### src/rtl/fwd_hazard_ctrl.sv
// rtl/fwd_hazard_ctrl.sv - EX-stage operand forwarding and load-use stall control
// Optional FWD_HAZARD_STATS_EN adds saturating stall and forward activity counters.
module fwd_hazard_ctrl #(
    parameter int LOAD_LAT = 1,
    parameter int REG_AW   = 5
) (
    input  logic              clk_i,
    input  logic              rst_i,
    input  logic [REG_AW-1:0] id_rs1_i,
    input  logic [REG_AW-1:0] id_rs2_i,
    input  logic [REG_AW-1:0] id_rd_i,
    input  logic              id_regwrite_i,
    input  logic              id_memread_i,
    input  logic              flush_i,
    output logic [1:0]        forward_a_o,
    output logic [1:0]        forward_b_o,
    output logic              stall_o,
    output logic              pc_write_o,
    output logic              ifid_write_o
`ifdef FWD_HAZARD_STATS_EN
    ,
    output logic [15:0]       stall_cnt_o,
    output logic [15:0]       fwd_cnt_o
`endif
);

    typedef enum logic {
        RUN   = 1'b0,
        STALL = 1'b1
    } state_t;

    localparam logic [1:0] CNT_INIT = 2'(LOAD_LAT - 1);

    state_t            state, state_nxt;
    logic [1:0]        cnt, cnt_nxt;

    logic [REG_AW-1:0] idex_rs1, idex_rs2, idex_rd;
    logic              idex_regwrite, idex_memread;
    logic [REG_AW-1:0] exmem_rd, memwb_rd;
    logic              exmem_regwrite, memwb_regwrite;

    logic              hz;
    logic              bubble;

    assign hz = idex_memread && (idex_rd != '0) &&
                ((idex_rd == id_rs1_i) || (idex_rd == id_rs2_i));

    assign bubble       = stall_o || flush_i;
    assign pc_write_o   = ~stall_o;
    assign ifid_write_o = ~stall_o;

    always_ff @(posedge clk_i or posedge rst_i) begin
        if (rst_i) begin
            idex_rs1       <= '0;
            idex_rs2       <= '0;
            idex_rd        <= '0;
            idex_regwrite  <= 1'b0;
            idex_memread   <= 1'b0;
            exmem_rd       <= '0;
            exmem_regwrite <= 1'b0;
            memwb_rd       <= '0;
            memwb_regwrite <= 1'b0;
        end else begin
            memwb_rd       <= exmem_rd;
            memwb_regwrite <= exmem_regwrite;
            exmem_rd       <= idex_rd;
            exmem_regwrite <= idex_regwrite;
            if (bubble) begin
                idex_rs1      <= '0;
                idex_rs2      <= '0;
                idex_rd       <= '0;
                idex_regwrite <= 1'b0;
                idex_memread  <= 1'b0;
            end else begin
                idex_rs1      <= id_rs1_i;
                idex_rs2      <= id_rs2_i;
                idex_rd       <= id_rd_i;
                idex_regwrite <= id_regwrite_i;
                idex_memread  <= id_memread_i;
            end
        end
    end

    // Forward selects look only at shadow state so EX sees them with no input path.
    always_comb begin
        forward_a_o = 2'b00;
        forward_b_o = 2'b00;
        if (exmem_regwrite && (exmem_rd != '0) && (exmem_rd == idex_rs1))
            forward_a_o = 2'b10;
        else if (memwb_regwrite && (memwb_rd != '0) && (memwb_rd == idex_rs1))
            forward_a_o = 2'b01;
        if (exmem_regwrite && (exmem_rd != '0) && (exmem_rd == idex_rs2))
            forward_b_o = 2'b10;
        else if (memwb_regwrite && (memwb_rd != '0) && (memwb_rd == idex_rs2))
            forward_b_o = 2'b01;
    end

    always_ff @(posedge clk_i or posedge rst_i) begin
        if (rst_i) begin
            state <= RUN;
            cnt   <= 2'd0;
        end else begin
            state <= state_nxt;
            cnt   <= cnt_nxt;
        end
    end

    // The first stall cycle is spent in RUN; STALL covers the remaining LOAD_LAT-1.
    always_comb begin
        state_nxt = state;
        cnt_nxt   = cnt;
        stall_o   = 1'b0;
        if (flush_i) begin
            state_nxt = RUN;
            cnt_nxt   = 2'd0;
        end else begin
            case (state)
                RUN: begin
                    if (hz) begin
                        stall_o = 1'b1;
                        cnt_nxt = CNT_INIT;
                        if (LOAD_LAT > 1)
                            state_nxt = STALL;
                    end
                end
                STALL: begin
                    stall_o = 1'b1;
                    if (cnt <= 2'd1) begin
                        cnt_nxt   = 2'd0;
                        state_nxt = RUN;
                    end else begin
                        cnt_nxt = cnt - 2'd1;
                    end
                end
                default: begin
                    state_nxt = RUN;
                    cnt_nxt   = 2'd0;
                end
            endcase
        end
    end

`ifdef FWD_HAZARD_STATS_EN
    always_ff @(posedge clk_i or posedge rst_i) begin
        if (rst_i) begin
            stall_cnt_o <= 16'd0;
            fwd_cnt_o   <= 16'd0;
        end else begin
            if (stall_o && (stall_cnt_o != 16'hFFFF))
                stall_cnt_o <= stall_cnt_o + 16'd1;
            if (((forward_a_o != 2'b00) || (forward_b_o != 2'b00)) && (fwd_cnt_o != 16'hFFFF))
                fwd_cnt_o <= fwd_cnt_o + 16'd1;
        end
    end
`endif

endmodule

### config.mk
export PLATFORM = ihp-sg13g2
export DESIGN_NAME = fwd_hazard_ctrl
export DESIGN_NICKNAME = d
export VERILOG_FILES = /design/src/rtl/fwd_hazard_ctrl.sv
export SDC_FILE = /design/constraint.sdc
export NUM_CORES = 1
export LEC_CHECK = 0
export ABC_CLOCK_PERIOD_IN_PS = 1800
export BUFFER_PORTS_ARGS = -buffer_cell sg13g2_buf_2
export CELL_PAD_IN_SITES_DETAIL_PLACEMENT = 1
export CELL_PAD_IN_SITES_GLOBAL_PLACEMENT = 2
export CORE_ASPECT_RATIO = 1.25
export CORE_MARGIN = 22
export CORE_UTILIZATION = 35
export CTS_CLUSTER_DIAMETER = 200
export DETAILED_ROUTE_END_ITERATION = 6
export PLACE_DENSITY = 0.75
export SETUP_SLACK_MARGIN = 0.2
export SYNTH_ARGS = -nofsm -noshare
export SYNTH_HDL_FRONTEND = slang
export SYNTH_SLANG_ARGS = --single-unit
### constraint.sdc
create_clock -name clk_i -period 1.8 [get_ports clk_i]
set_input_delay 0.09 -clock clk_i [delete_from_list [all_inputs] [get_ports clk_i]]
set_output_delay 0.09 -clock clk_i [all_outputs]
set_load 0.05 [all_outputs]
==> flow_metrics.py, run 1 <==
metrics = {
    "outcome": {
        "outcome": "finished clean",
    },
    "clock_tree": {
        "cts_tree": "done",
        "cts_resized": 0,
        "cts_root_buffer": "buf_4",
        "clock_path_buffers": 2,
        "clk_latency_ns": 0.22,
        "cts.sinks": 32,
        "cts.hold.buffers_added": 0,
        "numCtsBuffers": 9,
        "clk_pin_slew_ns": 0.04,
        "postCtsSetupBuffers": 0,
        "htree_levels": 3,
    },
    "critical_path": {
        "rrSetupSlack_ns": 0.47,
        "worstPathMaxFanout": 5,
        "endpoint_kind": "primary output",
        "reg2reg_depth": 6,
        "path_class": "register to primary output",
        "crit_slowest_cell": "dfrbpq_1",
        "cpPeakStageDelay_ns": 0.22,
        "critical_path.top_delay_family": "buffers and inverters",
        "cp_num_buf_inv": 2,
        "worstPathArrival_ns": 1.38,
        "reg2reg_to": "idex_memread",
        "timing.rr.start": "idex_rd[4]",
        "cp_cell_sequence": "xor2_1 -> nor3_2 -> a22oi_1 -> o21ai_1 -> buf_1 -> nand2_2 -> buf_2",
        "startpoint_type": "register",
        "crit_required_ns": 1.71,
    },
    "logic_synthesis": {
        "synth_cell_types": 20,
        "ys_seq_area_share_pct": 57.1,
        "synth_area_mm2": 0.00275,
        "synth_warnings": 1,
        "syn_inst": 135,
        "synth_largest_area_cell": "dfrbpq_1",
        "netlist.area_leader.share_pct": 57.1,
        "syn_area_per_cell_um2": 20.3,
        "synthesis.nets": 155,
        "ys_top_cells_by_area": "dfrbpq_1 (57%), xor2_1 (13%), nor3_2 (6.5%)",
        "synth-seq-cells": 32,
    },
    "layout": {
        "register_area_mm2": 0.00157,
        "postLayoutCellArea_mm2": 0.00310,
        "final_cell_mix": "dfrbpq_1 (32), buf_2 (26), xor2_1 (24)",
        "fillers": 535,
        "layout-drive-gt1-share_pct": 27.0,
        "final_common_cell": "dfrbpq_1",
        "multi_input_area_um2": 987,
        "area_growth_pct": 12.8,
        "fin_util_pct": 40.0,
        "layout.nets": 196,
        "insertedDiodeCount": 0,
    },
    "floorplanning": {
        "core_mm2": 0.00774,
        "fp.dieArea_mm2": 0.0176,
        "nWellTaps": 0,
        "pin_count": 27,
        "dieWidth_um": 123,
        "rows": 26,
        "initial_utilization_pct": 35.5,
        "die_y_um": 143,
    },
    "placed_design": {
        "port_buffers": 26,
        "post-dp-hpwl_um": 3930,
        "gp_congestion": 0.532,
        "placed_cell_area_mm2": 0.00296,
    },
    "timing": {
        "setup_viol": 0,
        "setup_tns_ns": 0,
        "fin_crit_sh_pct": 81.8,
        "whs_ns": 0.0217,
        "rsz0062_at_grt": "no",
        "worst_pin_slew_ns": 0.240,
        "clock.fmax_mhz": 679,
        "slew_headroom_pct": 90.4,
        "hold_violations": 0,
        "maxSlewViolCount": 0,
        "period_needed_ns": 1.47,
        "fin_skew_ns": 0.00317,
        "drv_fanout": 0,
    },
    "grt": {
        "antenna_found_initial": 0,
        "grt_max_degree": 9,
        "grt_pass1_wl_um": 7520,
        "grt_pass1_vias": 1106,
        "track_usage_pct": 4.08,
        "grt.overflow.total": 0,
    },
    "drt": {
        "drc": 0,
        "first_pass_iters": 2,
        "routed_wl_um": 4810,
        "wl_metal3_um": 1930,
        "drt-initial-drc-count": 30,
        "vias_per_cell": 5.61,
        "avgRoutedWirePerCell_um": 27.6,
        "drtAntennaViolNets": 0,
        "vias": 977,
        "wl_metal2_um": 2880,
        "wl_metal4_um": 0,
    },
    "pwr": {
        "p_leak_nw": 290,
        "peakVddDrop_mv": 1.31,
        "p_per_area_mw_per_mm2": 471,
    },
    "flow_run": {
        "drv_cap": 0,
    },
    "min_path": {
        "hp-class": "input pin to register",
        "whs_path_depth": 3,
        "min_from": "id_rd_i[4]",
        "hold_end": "idex_rd[4]",
    },
}
worst max-delay path by stage:
stage	start	to	slack, ns	depth (start not counted)
after floorplan	exmem_rd[3]	forward_b_o[0]	0.1	4
final	idex_rd[4]	ifid_write_o	0.33	7
after global placement	idex_rd[4]	idex_memread	0.51	7
after detailed placement	idex_rd[4]	idex_memread	0.48	6
after CTS	idex_rd[4]	ifid_write_o	0.31	7
after global routing	idex_rd[4]	ifid_write_o	0.20	7
state kept, by name (all words and copies together), names as in the netlist:
signal,count
state,1
memwb_regwrite,1
idex_regwrite,1
memwb_rd,5
exmem_rd,5
idex_rs2,5
cnt,2
exmem_regwrite,1
idex_memread,1
idex_rd,5
idex_rs1,5
power by group:
group          internal [W]  switching, W
registers          0.000995     0.0000203
clock network      0.000182      0.000154
logic             0.0000520     0.0000536
total               0.00123      0.000228
worst register-to-register path: stages (launching register included):
cell	delay, ns
dfrbpq_1	0.22
or4_1	0.22
o21ai_1	0.18
o21ai_1	0.13
buf_1	0.15
buf_1	0.19
nor3_1	0.11
cells in the mapped netlist:
cell type   n
a21oi_1     2
a22oi_1     1
and2_1      2
buf_1       3
buf_16      1
buf_4       1
dfrbpq_1   32
inv_1      20
nand2_2     1
nand3_1     2
nand3b_1    1
nor2_1      3
nor2b_1     2
nor3_1      8
nor3_2     11
nor4_1      4
o21ai_1     6
or4_1       5
xnor2_1     6
xor2_1     24
cell type report:
cell class | instances | area share [%]
multi-input combinational | 78 | 31.9
clock buffer | 9 | 4.22
inverter | 20 | 3.52
timing repair buffer | 35 | 9.73
sequential | 32 | 50.6
through the flow:
step / setup slack, ns / total power (W) / cells
2_1_floorplan: 0.0955 / 0.00109 / 135
3_3_place_gp: 0.512 / 0.00113 / 165
3_5_place_dp: 0.483 / 0.00113 / 165
4_1_cts: 0.309 / 0.00147 / 174
5_1_grt: 0.202 / 0.00151 / 174
6_report: 0.327 / 0.00146 / 174
per-layer routing:
metal   track usage, %  vias up  part of all wire (%)
Metal3            5.83        0                    40
Metal5               0        -                     0
Metal1               -      545                     -
Metal4               0        0                     0
Metal2            11.3      432                    60
cell families (layout without fill, tap and decap cells):
group | after synthesis | after routing | share of synthesized area [%]
xor+xnor | 30 | 30 | 15.9
simple gates | 39 | 39 | 17.1
buf+inv | 25 | 64 | 6.94
flops | 32 | 32 | 57.1
compound gates | 9 | 9 | 3.04
Note: power is estimated with default switching activity, not from simulation.
==> inputs of run 2 (changes only) <==
Settings changed: ABC_CLOCK_PERIOD_IN_PS 1800 to 1500.
Clock period 1.8 ns to 1.5 ns, I/O delays scaled along.
==> run 2 against run 1 <==
Power rose by 22%. Design area increased by 7.6%. Clock power increased by 21%. Via count is 5.3% higher. Critical path depth is the same. Sequential power is 21% higher. First-iteration DRC count increased by 53%. Combinational power increased by 38%. Utilization up 3.0 points. Register-to-register slack got worse by 0.21 ns. Clock skew grew 0.0025 ns. Largest cell class unchanged.
==> flow_metrics.py, run 2 (same netlist as run 1, synthesis figures left out) <==
metrics = {
    "critical_path": {
        "worstPathMaxFanout": 4,
        "cpPeakStageDelay_ns": 0.21,
        "endpoint_kind": "primary output",
        "worstPathArrival_ns": 1.26,
        "path_class": "register to primary output",
        "timing.rr.start": "idex_rd[4]",
        "critical_path.top_delay_family": "compound AO/OA/AOI/OAI gates",
        "startpoint_type": "register",
        "crit_slowest_cell": "dfrbpq_2",
        "crit_required_ns": 1.42,
        "cp_cell_sequence": "xor2_1 -> nor3_2 -> a22oi_1 -> o21ai_1 -> buf_2 -> nand2_2 -> buf_4",
        "cp_num_buf_inv": 2,
        "crit_start": "idex_rd[4]",
        "rrSetupSlack_ns": 0.26,
    },
    "pwr": {
        "clkPwrFrac_pct": 22.9,
        "p_leak_nw": 277,
        "switching_share_pct": 16.1,
        "seq_power_share_pct": 68.9,
        "p_per_area_mw_per_mm2": 534,
        "p_switching_w": 0.000287,
        "peakVddDrop_mv": 6.25,
        "power_frac_comb_pct": 8.2,
        "intPower_w": 0.00149,
    },
    "drt": {
        "drt-initial-drc-count": 46,
        "first_pass_iters": 4,
        "avgRoutedWirePerCell_um": 27.2,
        "routed_wl_um": 5060,
        "wl_metal2_um": 3120,
        "vias_per_cell": 5.53,
        "wl_metal3_um": 1920,
        "drc": 0,
        "vias": 1029,
        "drtAntennaViolNets": 0,
        "wl_metal4_um": 13,
    },
    "grt": {
        "track_usage_pct": 4.26,
        "grt_max_degree": 9,
        "grt.overflow.total": 0,
        "grt_pass1_wl_um": 7700,
        "grt_pass1_vias": 1127,
        "antenna_found_initial": 0,
    },
    "timing": {
        "setup_tns_ns": 0,
        "maxSlewViolCount": 0,
        "worst_pin_slew_ns": 0.194,
        "clock.fmax_mhz": 750,
        "whs_ns": 0.0208,
        "fin_skew_ns": 0.00563,
        "slew_headroom_pct": 92.3,
        "period_needed_ns": 1.33,
        "rsz0062_at_grt": "yes",
        "drv_fanout": 0,
        "setup_viol": 0,
        "fin_crit_sh_pct": 88.9,
        "hold_violations": 0,
    },
    "floorplanning": {
        "fp.dieArea_mm2": 0.0176,
        "rows": 26,
        "pin_count": 27,
        "initial_utilization_pct": 35.5,
        "die_y_um": 143,
        "dieWidth_um": 123,
        "nWellTaps": 0,
        "core_mm2": 0.00774,
    },
    "layout": {
        "layout-drive-gt1-share_pct": 34.4,
        "insertedDiodeCount": 0,
        "final_cell_mix": "xor2_1 (24), dfrbpq_1 (23), buf_2 (22)",
        "area_growth_pct": 21.3,
        "multi_input_area_mm2": 0.00103,
        "fillers": 533,
        "instances_no_fill": 186,
        "final_common_cell": "xor2_1",
        "layout.nets": 208,
        "register_area_mm2": 0.00158,
    },
    "min_path": {
        "min_from": "id_rd_i[1]",
        "hp-class": "input pin to register",
    },
    "clock_tree": {
        "htree_levels": 3,
        "clk_pin_slew_ns": 0.04,
        "clock_path_buffers": 2,
        "clk_latency_ns": 0.22,
        "cts_tree": "done",
        "cts.sinks": 32,
        "numCtsBuffers": 9,
        "cts_root_buffer": "buf_4",
    },
    "placed_design": {
        "gp_congestion": 0.521,
        "post-dp-hpwl_um": 4090,
        "placed_cells_incl_taps": 167,
        "port_buffers": 26,
    },
    "outcome": {
        "outcome": "finished clean",
    },
    "flow_run": {
        "drv_cap": 0,
    },
}
## run 2: what timing repair did
| item | CTS | global route |
|---|---|---|
| endpoints found under the hold margin | 0 | 2 |
| pin swaps | 9 | 7 |
| hold buffers | 0 | 2 |
| endpoints found under the setup margin | 9 | 11 |
| resized for setup | 9 | 12 |
| setup buffers | 4 | 4 |
## run 2: power groups by stage
stage | Clock, W | Combinational, W | Sequential [W]
2_1_floorplan | 0 | 0.0000916 | 0.00122
3_3_place_gp | 0 | 0.000128 | 0.00123
3_5_place_dp | 0 | 0.000134 | 0.00123
4_1_cts | 0.000422 | 0.000139 | 0.00122
5_1_grt | 0.000456 | 0.000157 | 0.00123
6_report | 0.000407 | 0.000146 | 0.00122
## run 2: tightest hold or removal path, cell delays in order
cell and delay (ns):
buf_2 0.06, inv_1 0.04, nor3_2 0.03
## run 2: worst paths after layout
path                            depth (start not counted)              to
worst min-delay path                                    3      idex_rd[1]
min in group asynchronous                               2     exmem_rd[3]
worst min register to register                          0  exmem_regwrite
worst max-delay path                                    7    ifid_write_o
worst max register to register                          8     idex_rs2[0]
max in group asynchronous                               4    idex_memread
## run 2: cell type report
cell class	count	share of cell area, %
Sequential cell	32	47.6
Multi-Input combinational cell	78	31.0
Timing Repair Buffer	47	14.3
Clock buffer	9	3.92
Inverter	20	3.27
## run 2: through the flow
step | utilization, % | worst slack [ns] | cell area (µm²) | power, W
detailed placement | 39.0 | 0.169 | 3010 | 0.00136
CTS | 41.8 | 0.180 | 3230 | 0.00178
global route | 43.0 | 0.0813 | 3330 | 0.00184
global placement | 39.0 | 0.218 | 3010 | 0.00136
finish | 43.0 | 0.167 | 3330 | 0.00178
floorplan | - | 0.00205 | 2780 | 0.00131
## run 2: metal layers
metal / share of wire, % / vias to the layer above / global-route usage, %
Metal5: 0 / - / 0
Metal4: 0.26 / 0 / 0
Metal3: 38 / 5 / 5.91
Metal2: 62 / 458 / 12.1
Metal1: - / 566 / -
==> inputs of run 3 (changes only) <==
Settings changed: CORE_MARGIN 22 to 30.
==> run 3 against run 2 <==
Clock-buffer cell count is the same. Non-clock buffer count is 3 higher. Highest routed layer unchanged. Clock power shrank 1%. Largest cell class unchanged.
==> flow_metrics.py, run 3 (same netlist as run 1, synthesis figures left out) <==
metrics = {
    "outcome": {
        "outcome": "finished clean",
    },
    "layout": {
        "area_growth_pct": 22.5,
        "layout-drive-gt1-share_pct": 33.3,
        "final_cell_mix": "dfrbpq_1 (27), xor2_1 (24), buf_2 (24)",
        "final_common_cell": "dfrbpq_1",
        "layout.nets": 211,
        "fillers": 526,
        "insertedDiodeCount": 0,
        "multi_input_area_mm2": 0.00104,
        "register_area_mm2": 0.00158,
    },
    "timing": {
        "maxSlewViolCount": 0,
        "period_needed_ns": 1.31,
        "fin_skew_ns": 0.00746,
        "slew_headroom_pct": 91.1,
        "whs_ns": 0.0163,
        "setup_viol": 0,
        "hold_violations": 0,
        "setup_tns_ns": 0,
        "fin_crit_sh_pct": 87.1,
        "worst_pin_slew_ns": 0.224,
        "clock.fmax_mhz": 766,
        "fin_ws_ns": 0.194,
        "drv_fanout": 0,
        "rsz0062_at_grt": "yes",
    },
    "min_path": {
        "min_from": "id_memread_i",
        "whs_path_depth": 3,
        "hp-class": "input pin to register",
        "hold_end": "idex_memread",
    },
    "clock_tree": {
        "cts_root_buffer": "buf_4",
        "cts_tree": "done",
        "cts.hold.buffers_added": 0,
        "clk_latency_ns": 0.21,
        "htree_levels": 3,
        "clk_pin_slew_ns": 0.04,
        "clock_path_buffers": 2,
        "cts.sinks": 32,
        "numCtsBuffers": 9,
    },
    "floorplanning": {
        "nWellTaps": 0,
        "fp.dieArea_mm2": 0.0221,
        "die_y_um": 159,
        "pin_count": 27,
        "initial_utilization_pct": 35.5,
        "dieWidth_um": 139,
        "core_mm2": 0.00774,
        "rows": 26,
    },
    "critical_path": {
        "cpPeakStageDelay_ns": 0.20,
        "startpoint_type": "register",
        "reg2reg_to": "idex_regwrite",
        "worstPathMaxFanout": 4,
        "crit_slowest_cell": "dfrbpq_2",
        "reg2reg_depth": 9,
        "worstPathArrival_ns": 1.23,
        "critical_path.top_delay_family": "compound AO/OA/AOI/OAI gates",
        "timing.rr.start": "idex_rd[3]",
        "endpoint_kind": "primary output",
        "rrSetupSlack_ns": 0.23,
        "cp_cell_sequence": "xor2_1 -> nor3_2 -> a22oi_1 -> o21ai_1 -> buf_2 -> and2_1 -> buf_8",
        "cp_num_buf_inv": 2,
        "crit_required_ns": 1.42,
        "path_class": "register to primary output",
    },
    "placed_design": {
        "dpl_worst_slack_ns": 0.145,
        "post-dp-hpwl_um": 4260,
        "port_buffers": 26,
        "gp_congestion": 0.511,
    },
    "drt": {
        "routed_wl_um": 5200,
        "drt-initial-drc-count": 38,
        "first_pass_iters": 3,
        "drc": 0,
        "vias_per_cell": 5.52,
        "avgRoutedWirePerCell_um": 27.5,
        "vias": 1043,
        "drtAntennaViolNets": 0,
    },
    "grt": {
        "track_usage_pct": 3.33,
        "grt_max_degree": 9,
        "grt_pass1_vias": 1170,
        "grt_pass1_wl_um": 7960,
        "antenna_found_initial": 0,
        "grt.overflow.total": 0,
    },
    "pwr": {
        "p_leak_nw": 274,
        "total_power_w": 0.00177,
        "peakVddDrop_mv": 1.96,
        "p_per_area_mw_per_mm2": 525,
    },
    "flow_run": {
        "drv_cap": 0,
    },
}
run 3: cell types whose count changed in the layout (fill, tap and decap cells not counted), sizes merged:
cell,change
buf,+5
dlygate4sd3,-2
run 3: tightest hold or removal path: stages:
cell	delay [ns]
buf_2	0.06
inv_1	0.03
nor3_1	0.03
run 3: per-stage QoR:
stage | area (µm²) | std cells | util (%)
final | 3360 | 189 | 43.5
after detailed placement | 3010 | 167 | 39.0
after global routing | 3360 | 189 | 43.5
after floorplan | 2780 | 135 | -
after global placement | 3010 | 167 | 39.0
after CTS | 3290 | 186 | 42.6
run 3: how the worst max path moves through the flow:
stage,cells past startpoint,end,start
after global placement,7,idex_rs2[4],idex_rd[4]
after detailed placement,7,idex_rs1[4],idex_rd[4]
after global routing,7,stall_o,idex_rd[0]
after floorplan,4,forward_b_o[0],exmem_rd[2]
final,7,stall_o,idex_rd[3]
after CTS,7,stall_o,idex_rd[3]
run 3: metal layers:
metal	vias up	routed length (µm)	GRT usage (%)
Metal2	465	3180	8.60
Metal1	574	-	-
Metal3	4	2020	5.11
Metal5	-	0	0
Metal4	0	9	0
run 3: area by class of cell:
| cell class | count | share of cell area (%) |
|---|---|---|
| multi-input cells | 78 | 30.9 |
| repair buffers | 50 | 15.2 |
| inverters | 20 | 3.24 |
| clock buffers | 9 | 3.88 |
| flip-flops and latches | 32 | 46.9 |
run 3: where the power goes:
group | switching [W] | internal (W)
sequential | 0.0000256 | 0.00120
clock | 0.000182 | 0.000219
combinational | 0.0000707 | 0.0000714
run 3: repair_timing:
item / CTS / global route
endpoints found under the setup margin: 10 / 12
setup buffers: 10 / 3
gates resized for setup: 16 / 7
endpoints found under the hold margin: 0 / 0
pin swaps: 13 / 3
